`src/rtl/alu_pkg.sv`:
```
// alu_pkg: shared definitions for the sequential ALU.
//   op_e       - 4-bit opcode map shared with the legacy combinational ALU
//   state_e    - control FSM states
//   op_latency - accept-to-out_valid latency in cycles for an op
// Honours the ALU_SEQ_MULDIV_EN macro (multiply/divide datapaths present).
package alu_pkg;

`ifdef ALU_SEQ_MULDIV_EN
    localparam bit MULDIV_EN = 1'b1;
`else
    localparam bit MULDIV_EN = 1'b0;
`endif

    typedef enum logic [3:0] {
        OP_ADD  = 4'd0,  OP_SUB  = 4'd1,  OP_MUL  = 4'd2,  OP_DIV  = 4'd3,
        OP_MOD  = 4'd4,  OP_AND  = 4'd5,  OP_OR   = 4'd6,  OP_NOT  = 4'd7,
        OP_NAND = 4'd8,  OP_NOR  = 4'd9,  OP_XOR  = 4'd10, OP_XNOR = 4'd11,
        OP_SHL  = 4'd12, OP_SHR  = 4'd13, OP_ROTL = 4'd14, OP_ROTR = 4'd15
    } op_e;

    typedef enum logic [1:0] {
        ST_IDLE = 2'd0,
        ST_BUSY = 2'd1,
        ST_DONE = 2'd2
    } state_e;

    // Only a real division (non-zero divisor) takes the iterative path.
    function automatic int unsigned op_latency(input op_e op, input logic b_zero,
                                               input int unsigned width);
        int unsigned lat;
        lat = 1;
        if (MULDIV_EN && (op == OP_DIV || op == OP_MOD) && !b_zero)
            lat = width + 1;
        return lat;
    endfunction

endpackage

```
`src/rtl/alu_div_iter.sv`:
```
// alu_div_iter: restoring divider, one quotient bit per clock.
//   clk, rst            - clock, async active-high reset
//   start               - load dividend/divisor and begin (divisor must be non-zero)
//   dividend, divisor   - unsigned operands
//   done                - one-cycle pulse once quotient/remainder are final
//   quotient, remainder - results, valid while done is high and held afterwards
module alu_div_iter #(
    parameter int unsigned WIDTH = 8
) (
    input  logic             clk,
    input  logic             rst,
    input  logic             start,
    input  logic [WIDTH-1:0] dividend,
    input  logic [WIDTH-1:0] divisor,
    output logic             done,
    output logic [WIDTH-1:0] quotient,
    output logic [WIDTH-1:0] remainder
);
    localparam int unsigned CW = $clog2(WIDTH + 1);

    logic [WIDTH-1:0] dvsr;
    logic [CW-1:0]    cnt;
    logic             busy;
    logic [WIDTH:0]   rem_sh;
    logic [WIDTH:0]   diff;

    // Partial remainder shifted left with the next dividend bit; MSB of diff is the borrow.
    always_comb begin
        rem_sh = {remainder, quotient[WIDTH-1]};
        diff   = rem_sh - {1'b0, dvsr};
    end

    // The quotient register doubles as the dividend shift register.
    always_ff @(posedge clk or posedge rst) begin
        if (rst) begin
            dvsr      <= '0;
            cnt       <= '0;
            busy      <= 1'b0;
            done      <= 1'b0;
            quotient  <= '0;
            remainder <= '0;
        end else begin
            done <= 1'b0;
            if (start) begin
                quotient  <= dividend;
                remainder <= '0;
                dvsr      <= divisor;
                cnt       <= CW'(WIDTH);
                busy      <= 1'b1;
            end else if (busy) begin
                if (!diff[WIDTH]) begin
                    remainder <= diff[WIDTH-1:0];
                    quotient  <= {quotient[WIDTH-2:0], 1'b1};
                end else begin
                    remainder <= rem_sh[WIDTH-1:0];
                    quotient  <= {quotient[WIDTH-2:0], 1'b0};
                end
                cnt <= cnt - CW'(1);
                if (cnt == CW'(1)) begin
                    busy <= 1'b0;
                    done <= 1'b1;
                end
            end
        end
    end

endmodule

```
`src/rtl/alu_seq.sv`:
```
// alu_seq: registered ALU with valid/ready handshakes and an iterative divider.
//   clk, rst             - clock, async active-high reset
//   in_valid, in_ready   - request handshake (op, a, b captured on transfer)
//   op, a, b             - opcode (alu_pkg::op_e map) and unsigned operands
//   out_valid, out_ready - result handshake
//   result               - 2*WIDTH-bit result, zero-extended where narrower
//   flag_c, flag_z, flag_e - carry/borrow, zero, error
// Macro ALU_SEQ_MULDIV_EN enables Mul/Div/Mod; without it those ops report flag_e.
module alu_seq
    import alu_pkg::*;
#(
    parameter int unsigned WIDTH = 8
) (
    input  logic               clk,
    input  logic               rst,
    input  logic               in_valid,
    output logic               in_ready,
    input  logic [3:0]         op,
    input  logic [WIDTH-1:0]   a,
    input  logic [WIDTH-1:0]   b,
    output logic               out_valid,
    input  logic               out_ready,
    output logic [2*WIDTH-1:0] result,
    output logic               flag_c,
    output logic               flag_z,
    output logic               flag_e
);
    localparam int unsigned SHW = $clog2(WIDTH);
    localparam int unsigned RW  = 2 * WIDTH;

    state_e           state;
    logic [SHW-1:0]   amt;
    logic [WIDTH:0]   sum;
    logic [WIDTH-1:0] lo;
    logic [RW-1:0]    wide;
    logic             use_wide;
    logic [RW-1:0]    alu_res;
    logic             alu_c;
    logic             alu_e;
    logic             is_iter;

    // Single-cycle datapath, evaluated on the live inputs at the accept edge.
    always_comb begin
        lo       = '0;
        wide     = '0;
        use_wide = 1'b0;
        alu_c    = 1'b0;
        alu_e    = 1'b0;
        is_iter  = 1'b0;
        amt      = b[SHW-1:0];
        sum      = {1'b0, a} + {1'b0, b};
        case (op_e'(op))
            OP_ADD: begin
                wide     = RW'(sum);
                use_wide = 1'b1;
                alu_c    = sum[WIDTH];
            end
            OP_SUB: begin
                lo    = a - b;
                alu_c = (a < b);
            end
`ifdef ALU_SEQ_MULDIV_EN
            OP_MUL: begin
                wide     = RW'(a) * RW'(b);
                use_wide = 1'b1;
            end
            OP_DIV: begin
                if (b == '0) begin
                    lo    = '1;
                    alu_e = 1'b1;
                end else begin
                    is_iter = 1'b1;
                end
            end
            OP_MOD: begin
                if (b == '0) begin
                    lo    = a;
                    alu_e = 1'b1;
                end else begin
                    is_iter = 1'b1;
                end
            end
`else
            OP_MUL, OP_DIV, OP_MOD: alu_e = 1'b1;
`endif
            OP_AND:  lo = a & b;
            OP_OR:   lo = a | b;
            OP_NOT:  lo = ~a;
            OP_NAND: lo = ~(a & b);
            OP_NOR:  lo = ~(a | b);
            OP_XOR:  lo = a ^ b;
            OP_XNOR: lo = ~(a ^ b);
            OP_SHL:  lo = a << amt;
            OP_SHR:  lo = a >> amt;
            // A shift by the full width yields zero, so amount 0 returns a unchanged.
            OP_ROTL: lo = (a << amt) | (a >> (32'(WIDTH) - 32'(amt)));
            OP_ROTR: lo = (a >> amt) | (a << (32'(WIDTH) - 32'(amt)));
            default: lo = '0;
        endcase
        alu_res = use_wide ? wide : {{WIDTH{1'b0}}, lo};
    end

`ifdef ALU_SEQ_MULDIV_EN
    logic             div_start;
    logic             div_done;
    logic [WIDTH-1:0] div_q;
    logic [WIDTH-1:0] div_r;
    logic [WIDTH-1:0] div_lo;
    op_e              op_q;

    always_comb begin
        div_start = (state == ST_IDLE) && in_valid && is_iter;
        div_lo    = (op_q == OP_DIV) ? div_q : div_r;
    end

    alu_div_iter #(.WIDTH(WIDTH)) u_div (
        .clk       (clk),
        .rst       (rst),
        .start     (div_start),
        .dividend  (a),
        .divisor   (b),
        .done      (div_done),
        .quotient  (div_q),
        .remainder (div_r)
    );
`endif

    // Control FSM with registered handshake outputs and result registers.
    always_ff @(posedge clk or posedge rst) begin
        if (rst) begin
            state     <= ST_IDLE;
            in_ready  <= 1'b1;
            out_valid <= 1'b0;
            result    <= '0;
            flag_c    <= 1'b0;
            flag_z    <= 1'b0;
            flag_e    <= 1'b0;
`ifdef ALU_SEQ_MULDIV_EN
            op_q      <= OP_ADD;
`endif
        end else begin
            case (state)
                ST_IDLE: begin
                    if (in_valid && in_ready) begin
                        in_ready <= 1'b0;
`ifdef ALU_SEQ_MULDIV_EN
                        op_q     <= op_e'(op);
`endif
                        if (is_iter) begin
                            state <= ST_BUSY;
                        end else begin
                            result    <= alu_res;
                            flag_c    <= alu_c;
                            flag_z    <= (alu_res == '0);
                            flag_e    <= alu_e;
                            out_valid <= 1'b1;
                            state     <= ST_DONE;
                        end
                    end
                end
                ST_BUSY: begin
`ifdef ALU_SEQ_MULDIV_EN
                    if (div_done) begin
                        result    <= {{WIDTH{1'b0}}, div_lo};
                        flag_c    <= 1'b0;
                        flag_z    <= (div_lo == '0);
                        flag_e    <= 1'b0;
                        out_valid <= 1'b1;
                        state     <= ST_DONE;
                    end
`else
                    state    <= ST_IDLE;
                    in_ready <= 1'b1;
`endif
                end
                ST_DONE: begin
                    if (out_ready) begin
                        out_valid <= 1'b0;
                        in_ready  <= 1'b1;
                        state     <= ST_IDLE;
                    end
                end
                default: begin
                    state     <= ST_IDLE;
                    in_ready  <= 1'b1;
                    out_valid <= 1'b0;
                end
            endcase
        end
    end

endmodule
```
`config.mk`:
```
export PLATFORM = asap7
export DESIGN_NAME = alu_seq
export DESIGN_NICKNAME = d
export VERILOG_FILES = /design/src/rtl/alu_pkg.sv /design/src/rtl/alu_div_iter.sv /design/src/rtl/alu_seq.sv
export SDC_FILE = /design/constraint.sdc
export NUM_CORES = 1
export LEC_CHECK = 0
export BUFFER_PORTS_ARGS = -buffer_cell BUFx2_ASAP7_75t_R
export CORE_MARGIN = 3
export CORE_UTILIZATION = 45
export CORNER = BC
export CTS_CLUSTER_DIAMETER = 20
export CTS_CLUSTER_SIZE = 16
export DETAILED_ROUTE_END_ITERATION = 16
export PLACE_DENSITY = 0.68
export RECOVER_POWER = 100
export REMOVE_ABC_BUFFERS = 1
export SETUP_SLACK_MARGIN = 40.0
export SYNTH_ARGS = -nofsm -noshare
export SYNTH_HDL_FRONTEND = slang
export SYNTH_SLANG_ARGS = --single-unit
```
`constraint.sdc`:
```
# times in ps, capacitances in fF
create_clock -name clk -period 390 [get_ports clk]
set_clock_uncertainty 5 [all_clocks]
set_input_delay 78 -clock clk [delete_from_list [all_inputs] [get_ports clk]]
set_output_delay 78 -clock clk [all_outputs]
set_load 1 [all_outputs]
```
==> results.md, run 1 <==
- 1st-pass router iterations: 4
- Number of storage elements in the synthesis netlist: 14
- Total clock sinks: 14
- Height of the die: 16.4 microns
- Slew at the pin with the worst max-slew slack: 91.8 ps
- Count of antenna diodes in the layout: 0
- Switching part of the total: 0.395
- Final weighted congestion in routability-driven placement: 0.608
- Post-synthesis sequential area ratio: 0.109
- Leak: 33.1 nW
- Post-detailed-placement half-perimeter wirelength: 1.07 mm
- Most common flop cell mapped by yosys: DFFASRHQNx1_ASAP7_75t_R
- Worst-case setup margin in the final layout: 42.5 ps
- Total overflow reported by the global router: 0
- Number of antenna-violating nets in the routed design: 0
- Cell depth of the worst flop-to-flop path: 8
- Vias: 4,320
- Comb power frac: 0.654
- Net switching power: 0.159 mW
- Share of total power in the clock network: 0.096
- Mean routed wirelength per cell: 2.47 microns
- Largest net degree at the start of global routing: 45
- Kind of start point of the critical path: input port
- Run status: finished, final reports clean
- Post-Route Hold Slack: 34.8 ps
- Cells resized by post-CTS repair: 0
- Vias in the first global route: 3,812
- Pre-CTS setup slack: 21.8 ps
- Post-synth cell types: 45
- Total routed wirelength: 1.33 mm
- # port buffers: 37
- Number of buffers added for setup after CTS: 0
- Layout overhead on the synthesized area: 5.04%
- Floorplan core area: 104 sq um
- Number of top-level pins: 45
- Largest fanout on the critical path: 5
- Latest clock arrival within the worst-skew pair: 31 ps
- Final hold violation count: 0
- Overall power after layout: 0.402 mW
- Number of setup violations in the final report: 0
- Area of the die: 270 sq um
- Internal power consumption: 0.243 mW
- Total routing resource utilization after global routing: 0.0570
- Worst-case vdd ir drop: 3.59 mV
- Buffer cell driving the clock tree root: BUFx2_ASAP7_75t_R
- Share of layout cells above drive strength 1: 0.414
- Setup Total Neg Slack: 0 ps
- Synthesized area per cell: 0.111 sq um
- Capturing element of the worst setup path: flag_z
- Number of cell rows: 37
- Leading cell types in the layout, fill and taps excluded: 40 x BUFx2_ASAP7_75t_R, 33 x NAND2x1_ASAP7_75t_R, 31 x INVx1_ASAP7_75t_R
- Post-synth ARST share: 1.00
- Start point of the critical path: b[0]
- Critical Setup Path Class: in -> reg
- Max-Slew Margin vs Limit: 0.713
- RR Startpoint: in_ready
- Total of hold buffers inserted after clock tree synthesis: 0
- Total of warnings raised by yosys: 1
- H-Tree Level Count: 1
- Chip Width: 16.4 microns
- Total power divided by cell area: 7840 nW/um^2
- CTS buffer count: 3
- R2r setup slk: 141 ps
- Endpoint kind of the worst setup timing path: register
- Fmax achieved: 2.88 GHz
- First-pass GRT wire length: 2.03 mm
- Fin nets: 492
- Worst path required time: 402 ps
- Setup repair after global routing missed its margin: false
- Syn Inst Count: 440
- Final critical-path share of the clock period: 0.891
- TritonCTS clock tree: done
- Routed vias/inst: 8.03
- Final core area utilization: 0.496
- Post-Syn Area: 48.9 sq um
- CTS Buffer Depth: 2
- Starting density of the core: 0.472
- Endpoint of the lowest-slack register-to-register path: flag_z
- Worst hold path type: reg -> reg
- Clock-pin transition on the worst setup and hold timing paths: 18 ps
- Reg power frac: 0.250
- Min Tclk post-route: 348 ps
- DR DRC count: 0
- Most common cell after layout, fill and taps aside: BUFx2_ASAP7_75t_R
- Max Transition Viols Final: 0
- Initial DRC Count: 123
- Max-cap violations: 0
- Critical path arrival: 360 ps
-- critical path, stage by stage --
cell,delay (ps)
BUFx2_ASAP7_75t_R,13
NAND2x1_ASAP7_75t_R,18
FAx1_ASAP7_75t_R,33
FAx1_ASAP7_75t_R,45
INVx1_ASAP7_75t_R,10
AO33x2_ASAP7_75t_R,32
AOI22x1_ASAP7_75t_R,12
AND4x1_ASAP7_75t_R,22
AND4x1_ASAP7_75t_R,23
AND4x1_ASAP7_75t_R,22
AND5x1_ASAP7_75t_R,30
AO32x2_ASAP7_75t_R,21
-- power by group through the flow --
stage               sequential [mW]  combinational (mW)  clock (mW)
finish                        0.100               0.263      0.0387
global route                  0.102               0.278      0.0405
CTS                           0.101               0.266      0.0390
detailed placement            0.103               0.265           0
global placement              0.102               0.264           0
floorplan                     0.102               0.184           0
-- cell type report --
type                       instances  area, sq um
clock buffer                       4        0.394
fill                             590         52.2
inverter                          39         1.84
multi-input combinational        338         36.9
sequential                        14         5.31
tap                               74         2.16
tie                               21        0.919
timing repair buffer              48         3.83
-- per-stage QoR --
stage | instances | area, sq um
CTS | 538 | 51.4
detailed placement | 534 | 51.0
floorplan | 412 | 45.0
finish | 538 | 51.3
global placement | 534 | 51.0
global route | 538 | 51.3
-- registers in the layout (all words and copies together), names as in the netlist --
| signal | count |
|---|---|
| out_valid | 1 |
| flag_e | 1 |
| flag_c | 1 |
| in_ready | 1 |
| flag_z | 1 |
| result | 9 |
-- cell families after synthesis --
family,Yosys count,share of synthesized area
AND/OR/NAND/NOR,165,0.321
AO/OA/AOI/OAI,135,0.316
buffers and inverters,86,0.134
XOR/XNOR,21,0.0689
adder cells (fa/ha/maj),17,0.0501
flip-flops,14,0.109
other,2,0.00179
-- routing by layer --
layer,GRT usage,routed length [microns],vias to the layer above
M1,-,-,1602
M2,0.122,439,2329
M3,0.115,630,351
M4,0.0240,205,38
M5,0.0152,51,0
M6,0,0,0
M7,0,0,-
-- synth_stat cells (7+ instances only) --
| library cell | count | share of area |
|---|---|---|
| OR3x1_ASAP7_75t_R | 21 | 0.038 |
| AOI21x1_ASAP7_75t_R | 9 | 0.021 |
| OR2x2_ASAP7_75t_R | 17 | 0.030 |
| DFFASRHQNx1_ASAP7_75t_R | 14 | 0.11 |
| MAJx2_ASAP7_75t_R | 14 | 0.038 |
| BUFx6f_ASAP7_75t_R | 9 | 0.027 |
| AO32x1_ASAP7_75t_R | 13 | 0.031 |
| NAND2x1_ASAP7_75t_R | 32 | 0.057 |
| NOR2x1_ASAP7_75t_R | 15 | 0.027 |
| AND3x1_ASAP7_75t_R | 16 | 0.029 |
| OA211x2_ASAP7_75t_R | 25 | 0.060 |
| AND2x2_ASAP7_75t_R | 23 | 0.041 |
| INVx2_ASAP7_75t_R | 8 | 0.0095 |
| INVx1_ASAP7_75t_R | 30 | 0.027 |
| AO21x1_ASAP7_75t_R | 29 | 0.052 |
| OAI21x1_ASAP7_75t_R | 13 | 0.031 |
| OR4x1_ASAP7_75t_R | 10 | 0.021 |
| OA21x2_ASAP7_75t_R | 22 | 0.046 |
| AND4x1_ASAP7_75t_R | 14 | 0.029 |
| BUFx3_ASAP7_75t_R | 9 | 0.016 |
| XOR2x2_ASAP7_75t_R | 7 | 0.023 |
| XNOR2x2_ASAP7_75t_R | 14 | 0.046 |
| BUFx2_ASAP7_75t_R | 25 | 0.037 |
-- how the worst min path moves through the flow --
stage                          from        end  cells after the start
final                     result[0]  result[0]                      1
after global routing      result[0]  result[0]                      1
after CTS                 result[0]  result[0]                      1
after detailed placement  result[0]  result[0]                      1
after global placement    result[0]  result[0]                      1
after floorplan           result[0]  result[0]                      1
Note: power is estimated with default switching activity, not from simulation.
==> run 2: changes to the inputs <==
--- a/config.mk
+++ b/config.mk
@@ -5,15 +5,13 @@
 export SDC_FILE = /design/constraint.sdc
 export NUM_CORES = 1
 export LEC_CHECK = 0
-export BUFFER_PORTS_ARGS = -buffer_cell BUFx2_ASAP7_75t_R
 export CORE_MARGIN = 3
 export CORE_UTILIZATION = 45
 export CORNER = BC
 export CTS_CLUSTER_DIAMETER = 20
 export CTS_CLUSTER_SIZE = 16
 export DETAILED_ROUTE_END_ITERATION = 16
-export PLACE_DENSITY = 0.68
-export RECOVER_POWER = 100
+export DONT_BUFFER_PORTS = 1
 export REMOVE_ABC_BUFFERS = 1
 export SETUP_SLACK_MARGIN = 40.0
 export SYNTH_ARGS = -nofsm -noshare
==> constraint.sdc (replaced) <==
# times in ps, capacitances in fF
create_clock -name clk -period 345 [get_ports clk]
set_clock_uncertainty 5 [all_clocks]
set_input_delay 69 -clock clk [delete_from_list [all_inputs] [get_ports clk]]
set_output_delay 69 -clock clk [all_outputs]
set_load 1 [all_outputs]
==> run 2 against run 1 <==
  * Cell area decreased by 6.1%
  * Setup slack got worse by 4.6 ps
  * Count of clock-buffer cells in the layout unchanged
  * Sequential power is 14% higher
  * Core utilization fell by 3.0 points
  * Wire length is 4.7% higher
  * Sequential share of layout area up 0.67 points
==> results.md, run 2 (same netlist as run 1, synthesis figures left out) <==
- Run status: finished, final reports clean
- Largest fanout on the critical path: 45 (+40)
- Total clock sinks: 14 (unchanged)
- Slew at the pin with the worst max-slew slack: 93.9 ps (+2.15 ps)
- Number of top-level pins: 45 (unchanged)
- Final hold violation count: 0 (unchanged)
- Height of the die: 16.4 microns (unchanged)
- CTS Buffer Depth: 2 (unchanged)
- Fin nets: 451 (-8.3%)
- Mean routed wirelength per cell: 2.80 microns (+13%)
- Slowest CP cell: FAx1_ASAP7_75t_R
- Min Tclk post-route: 307 ps
- Number of antenna-violating nets in the routed design: 0 (unchanged)
- Setup repair after global routing missed its margin: true
- Max-cap violations: 0 (unchanged)
- Largest net degree at the start of global routing: 46 (+2.2%)
- Max Transition Viols Final: 0 (unchanged)
- Max FFs per register: 9 (unchanged)
- Crit path cell chain: NAND2x2 > FAx1 > FAx1 > INVx1 > AO33x2 > AOI22x1 > AND4x1 > AND4x1 > AND4x1 > AND5x1 > AO32x2
- Max-Slew Margin vs Limit: 0.707 (-0.00671)
- Critical Setup Path Class: in -> reg
- Layout overhead on the synthesized area: -1.37%
- Hold Path Origin: out_ready
- Worst-case vdd ir drop: 4.04 mV (+13%)
- 1st-pass router iterations: 4 (unchanged)
- Starting density of the core: 0.472 (unchanged)
- Total power divided by cell area: 8170 nW/um^2 (+4.2%)
- CP delay by family, top: simple AND/OR/NAND/NOR gates
- Final critical-path share of the clock period: 0.890
- Initial DRC Count: 192 (+56%)
- Most frequent cell on the critical path: AND4x1_ASAP7_75t_R
- Latest clock arrival within the worst-skew pair: 31 ps (about the same)
- Total of fill cells in the finished design: 599 (+1.5%)
- Clock-pin transition on the worst setup and hold timing paths: 18 ps (about the same)
- R2r setup slk: 102 ps (-39 ps)
- Largest stage delay on the critical path: 42 ps (-3 ps)
- Number of placed instances, taps included: 492 (-7.9%)
- Total routed wirelength: 1.39 mm (+4.7%)
- Routed vias/inst: 8.35 (+3.9%)
- Fmax achieved: 3.26 GHz
- Worst path depth: 11 (-1)
- Leading cell types in the layout, fill and taps excluded: 32 x NAND2x1_ASAP7_75t_R, 29 x INVx1_ASAP7_75t_R, 29 x AO21x1_ASAP7_75t_R
- Post-Route Hold Slack: 25.3 ps (-9.58 ps)
- Total of hold buffers inserted after clock tree synthesis: 0 (unchanged)
- Critical path arrival: 319 ps (-41 ps)
- Register with the most flip-flops: result
- Routing usage on M2: 0.125 (+0.00325)
- DR DRC count: 0 (unchanged)
- Top Usage Layer GRT: M2
- M4 track demand over resource: 0.0251 (+0.00103)
- Leak: 31.1 nW (-6.0%)
- RR Startpoint: in_ready
- Endpoint kind of the worst setup timing path: register
- Cell depth of the worst flop-to-flop path: 8 (unchanged)
- Buffer cell driving the clock tree root: BUFx2_ASAP7_75t_R
- M3 GRT Util: 0.121 (+0.00598)
- Worst hold path type: in -> reg
- Hold Crit Endpoint: out_valid
- Number of setup violations in the final report: 0 (unchanged)
- Area of the die: 270 sq um (unchanged)
- Vias: 4,148 (-4.0%)
- Worst path required time: 357 ps (-45 ps)
- First-pass GRT wire length: 2.05 mm (+1.2%)
- Final weighted congestion in routability-driven placement: 0.579 (-4.7%)
- Number of cells in the finished layout apart from fillers: 497 (-7.6%)
- Count of buffer and inverter cells on the critical path: 1 (-1)
- H-Tree Level Count: 1 (unchanged)
- Count of antenna diodes in the layout: 0 (unchanged)
- Total routing resource utilization after global routing: 0.0590 (+0.00203)
- Vias in the first global route: 3,619 (-5.1%)
- Share of layout cells above drive strength 1: 0.364 (-0.0497)
- TritonCTS clock tree: done
- Endpoint of the lowest-slack register-to-register path: flag_z
- Kind of start point of the critical path: input port
- Chip Width: 16.4 microns (unchanged)
- Floorplan core area: 104 sq um (unchanged)
- Post-detailed-placement half-perimeter wirelength: 1.09 mm (+1.3%)
- Number of stages on the worst hold path: 1 (unchanged)
- # port buffers: 0 (-100%)
- Most common cell after layout, fill and taps aside: NAND2x1_ASAP7_75t_R
- CTS buffer count: 3 (unchanged)
- Total overflow reported by the global router: 0 (unchanged)
- Number of cell rows: 37 (unchanged)
==> run 2: power by group <==
group | total [mW] | leakage (nW) | internal [mW] | switching (mW)
clock | 0.0436 | 0.283 | 0.0247 | 0.0189
sequential | 0.114 | 1.60 | 0.101 | 0.0131
combinational | 0.236 | 29.2 | 0.120 | 0.116
total | 0.394 | 31.1 | 0.246 | 0.148
==> run 2: per-stage QoR <==
stage                     instance area [sq um]  setup WS (ps)  setup TNS (ps)  power (mW)   util
final                                      48.2           37.9               0       0.394  0.465
after global routing                       48.2           36.6               0       0.412  0.465
after CTS                                  48.2           40.8               0       0.398  0.465
after detailed placement                   47.7           5.83               0       0.354  0.461
after global placement                     47.7           6.25               0       0.352  0.461
after floorplan                            45.0          -37.1           -45.6       0.323      -
==> run 2: area by class of cell <==
class / count / area (sq um) / area share
multi-input combinational: 338 / 36.9 / 0.766
inverter: 39 / 1.87 / 0.0387
clock buffer: 4 / 0.394 / 0.00817
timing repair buffer: 7 / 0.612 / 0.0127
tie: 21 / 0.919 / 0.0191
tap: 74 / 2.16 / 0.0448
sequential: 14 / 5.31 / 0.110
==> run 2: how the worst max path moves through the flow <==
stage                     from  endpoint  slack (ps)
final                     b[0]    flag_z          38
after global routing      b[0]    flag_z          37
after CTS                 b[0]    flag_z          41
after detailed placement  b[1]    flag_z           6
after global placement    b[1]    flag_z           6
after floorplan           b[1]    flag_z         -37
==> run 2: routing by layer <==
metal | wire length (microns) | vias to the layer above
M1 | - | 1520
M6 | 0 | 0
M7 | 0 | -
M3 | 670 | 346
M4 | 213 | 44
M2 | 451 | 2238
M5 | 54 | 0
==> run 2: what timing repair did <==
action / CTS / global route
setup buffers: 1 / 0
setup endpoints to repair: 1 / 1
resized for setup: 0 / 1
pin swaps: 5 / 8
hold endpoints to repair: 0 / 0
==> run 3: changes to the inputs <==
--- a/config.mk
+++ b/config.mk
@@ -5,8 +5,9 @@
 export SDC_FILE = /design/constraint.sdc
 export NUM_CORES = 1
 export LEC_CHECK = 0
+export CORE_ASPECT_RATIO = 0.8
 export CORE_MARGIN = 3
-export CORE_UTILIZATION = 45
+export CORE_UTILIZATION = 35
 export CORNER = BC
 export CTS_CLUSTER_DIAMETER = 20
 export CTS_CLUSTER_SIZE = 16
@@ -16,4 +17,6 @@
 export SETUP_SLACK_MARGIN = 40.0
 export SYNTH_ARGS = -nofsm -noshare
 export SYNTH_HDL_FRONTEND = slang
+export SYNTH_HIERARCHICAL = 1
+export SYNTH_MINIMUM_KEEP_SIZE = 0
 export SYNTH_SLANG_ARGS = --single-unit
==> run 3 against run 2 <==
  * Sequential share of layout area about the same
  * Final cell count is 0.40% higher
  * Core utilization is 11 points lower
  * Critical path type unchanged
  * Critical endpoint unchanged
  * Largest power group unchanged
  * Highest routed layer unchanged
==> results.md, run 3 <==
- Critical Setup Path Class: in -> reg
- Area of the die: 316 sq um (+17%)
- Layout overhead on the synthesized area: -0.181%
- Share of layout cells above drive strength 1: 0.336 (-0.0284)
- Number of top-level pins: 45 (unchanged)
- Number of setup violations in the final report: 0 (unchanged)
- Slew at the pin with the worst max-slew slack: 89.7 ps (-4.26 ps)
- Kind of start point of the critical path: input port
- Endpoint kind of the worst setup timing path: register
- Total routing resource utilization after global routing: 0.0521 (-0.00694)
- CTS Buffer Depth: 2 (unchanged)
- Largest fanout on the critical path: 44 (-2.2%)
- Register with the most flip-flops: result
- Leading cell types in the layout, fill and taps excluded: 38 x INVx1_ASAP7_75t_R, 35 x NAND2x1_ASAP7_75t_R, 30 x AO21x1_ASAP7_75t_R
- Starting density of the core: 0.360 (-0.111)
- Area fraction in and, or, nand and nor cells after synthesis: 0.314 (-0.00719)
- Design Area, Final: 48.2 sq um (about the same)
- Total power divided by cell area: 8260 nW/um^2 (+1.1%)
- Overall power after layout: 0.398 mW (+1.2%)
- Max-cap violations: 0 (unchanged)
- Yosys top cell area share: 0.110 (+0.00125)
- Post-synthesis xor/xnor area fraction: 0.0730 (+0.00411)
- Cells resized by post-CTS repair: 0 (unchanged)
- H-Tree Level Count: 1 (unchanged)
- Largest net degree at the start of global routing: 45 (-2.2%)
- Worst hold path type: in -> reg
- # port buffers: 0 (unchanged)
- TritonCTS clock tree: done
- Most common flop cell mapped by yosys: DFFASRHQNx1_ASAP7_75t_R
- Synthesized area per cell: 0.110 sq um (-1.4%)
- Worst-case setup margin in the final layout: 42.4 ps (+4.46 ps)
- Clock-pin transition on the worst setup and hold timing paths: 13 ps (-5 ps)
- Final weighted congestion in routability-driven placement: 0.609 (+5.1%)
- Largest stage delay on the critical path: 39 ps (-2 ps)
- DR WL M3: 618 microns (-7.8%)
- Setup Total Neg Slack: 0 ps (unchanged)
- Hold Path Origin: out_ready
- Synth cell count leaders: 38 x INVx1_ASAP7_75t_R, 35 x NAND2x1_ASAP7_75t_R, 30 x AO21x1_ASAP7_75t_R, 30 x BUFx2_ASAP7_75t_R, 26 x OA211x2_ASAP7_75t_R
- M4 layer wire length in the routed design: 258 microns (+21%)
- Share of the synthesized area in compound gates (AO/OA/AOI/OAI): 0.331 (+0.0151)
- Total clock sinks: 14 (unchanged)
- Total of warnings raised by yosys: 32 (+31)
- Floorplan core area: 134 sq um (+29%)
- Post-Syn Area: 48.3 sq um (-1.1%)
- Placed cell areas: 47.7 sq um (about the same)
- Max Transition Viols Final: 0 (unchanged)
- Final hold violation count: 0 (unchanged)
- Leak: 30.6 nW (-1.5%)
- Slowest CP cell: FAx1_ASAP7_75t_R
- Critical path arrival: 321 ps (+2 ps)
- Crit path cell chain: NAND2x2 > FAx1 > FAx1 > INVx1 > AO33x2 > AOI22x1 > AND4x1 > AND4x1 > AND4x1 > AND5x1 > AO32x2
- Adder and majority gate portion of the synthesized area: 0.0453 (-0.00486)
- Most common cell after layout, fill and taps aside: INVx1_ASAP7_75t_R
- Wire length on M2: 501 microns (+11%)
- Vias in the first global route: 3,625 (+0.17%)
- Count of antenna diodes in the layout: 0 (unchanged)
- Worst-case vdd ir drop: 2.19 mV (-46%)
- Fmax achieved: 3.30 GHz (+1.5%)
- Highest routed metal layer: M5
- Run status: finished, final reports clean
- Number of cells in the finished layout apart from fillers: 499 (+0.40%)
- Worst path required time: 363 ps (+6 ps)
- Number of placed instances, taps included: 495 (+0.61%)
- Latest clock arrival within the worst-skew pair: 36 ps (+6 ps)
- Most frequent cell after synthesis: INVx1_ASAP7_75t_R
- Final critical-path share of the clock period: 0.877 (-0.0129)
- Number of storage elements in the synthesis netlist: 14 (unchanged)
- Vias: 4,289 (+3.4%)
- 1st-pass router iterations: 4 (unchanged)
- Fin nets: 451 (unchanged)
- Most frequent cell on the critical path: AND4x1_ASAP7_75t_R
- Post-detailed-placement half-perimeter wirelength: 1.14 mm (+4.7%)
- Pre-CTS setup slack: 5.78 ps (-0.0506 ps)
- Routed vias/inst: 8.60 (+3.0%)
- Leading post-synthesis cells by cell area: DFFASRHQNx1_ASAP7_75t_R 11%, NAND2x1_ASAP7_75t_R 6.3%, OA211x2_ASAP7_75t_R 6.3%
- Post-Route Hold Slack: 20.9 ps (-4.33 ps)
- Total routed wirelength: 1.43 mm (+2.9%)
- Setup repair after global routing missed its margin: true
- Post-synth ARST share: 1.00 (unchanged)
- Max FFs per register: 9 (unchanged)
- Dominant combinational cell family by area after synthesis: compound AO/OA/AOI/OAI gates
- Area leader, netlist: DFFASRHQNx1_ASAP7_75t_R
- Number of cell rows: 38 (+2.7%)
- RR Startpoint: in_ready
- Final core area utilization: 0.360 (-0.106)
- Chip Width: 19.1 microns (+17%)
- Initial DRC Count: 107 (-44%)
- Mean routed wirelength per cell: 2.87 microns (+2.5%)
- CTS buffer count: 3 (unchanged)
- Min Tclk post-route: 303 ps (-4.46 ps)
- Number of buffers added for setup after CTS: 0 (-1)
- DR DRC count: 0 (unchanged)
- Total overflow reported by the global router: 0 (unchanged)
- Total of hold buffers inserted after clock tree synthesis: 0 (unchanged)
- Number of antenna-violating nets in the routed design: 0 (unchanged)
- First-pass GRT wire length: 2.09 mm (+1.9%)
- Height of the die: 16.5 microns (+0.54%)
- Start point of the critical path: b[0]
- Post-synthesis sequential area ratio: 0.110 (+0.00125)
- Max-Slew Margin vs Limit: 0.720 (+0.0133)
- Post-synth cell types: 46 (+2.2%)
- Buffer cell driving the clock tree root: BUFx4_ASAP7_75t_R
- Syn Inst Count: 441 (+0.23%)
## run 3: path summary, 6_finish.rpt
path                       cells past startpoint  slack (ps)   endpoint
setup / recovery                              11          42     flag_z
hold / removal                                 1          21  out_valid
setup reg to reg                               8         100     flag_z
hold reg to reg                                1          35  out_valid
max in group asynchronous                      1         264   in_ready
min in group asynchronous                      1          33  result[6]
## run 3: cell families after synthesis
group | count (synthesis)
simple gates | 162
xor+xnor | 22
other cells | 2
compound gates | 138
fa+ha+maj | 15
flops | 14
buf+inv | 88
## run 3: area by class of cell
cell class	instances	area [sq um]
inverter	41	1.85
sequential	14	5.31
tap	76	2.22
tie	21	0.919
clock buffer	4	0.481
fill	659	85.8
timing repair buffer	6	0.583
multi-input combinational	337	36.9
## run 3: power breakdown
group          switching, mW  internal (mW)  leakage (nW)  total (mW)
clock                 0.0194         0.0337         0.381      0.0531
combinational          0.116          0.117          28.7       0.233
sequential            0.0125         0.0996          1.60       0.112
total                  0.148          0.250          30.6       0.398
## run 3: critical path, delay by kind of cell
kind | cells | cell delay (ps)
adder cells (fa/ha/maj) | 2 | 67
AO/OA/AOI/OAI | 3 | 61
AND/OR/NAND/NOR | 5 | 105
buffers and inverters | 1 | 8
## run 3: per-layer routing
| layer | GRT usage | vias to the layer above |
|---|---|---|
| M7 | 0 | - |
| M6 | 0 | 0 |
| M5 | 0.00965 | 0 |
| M4 | 0.0277 | 40 |
| M3 | 0.0958 | 383 |
| M2 | 0.120 | 2344 |
| M1 | - | 1522 |
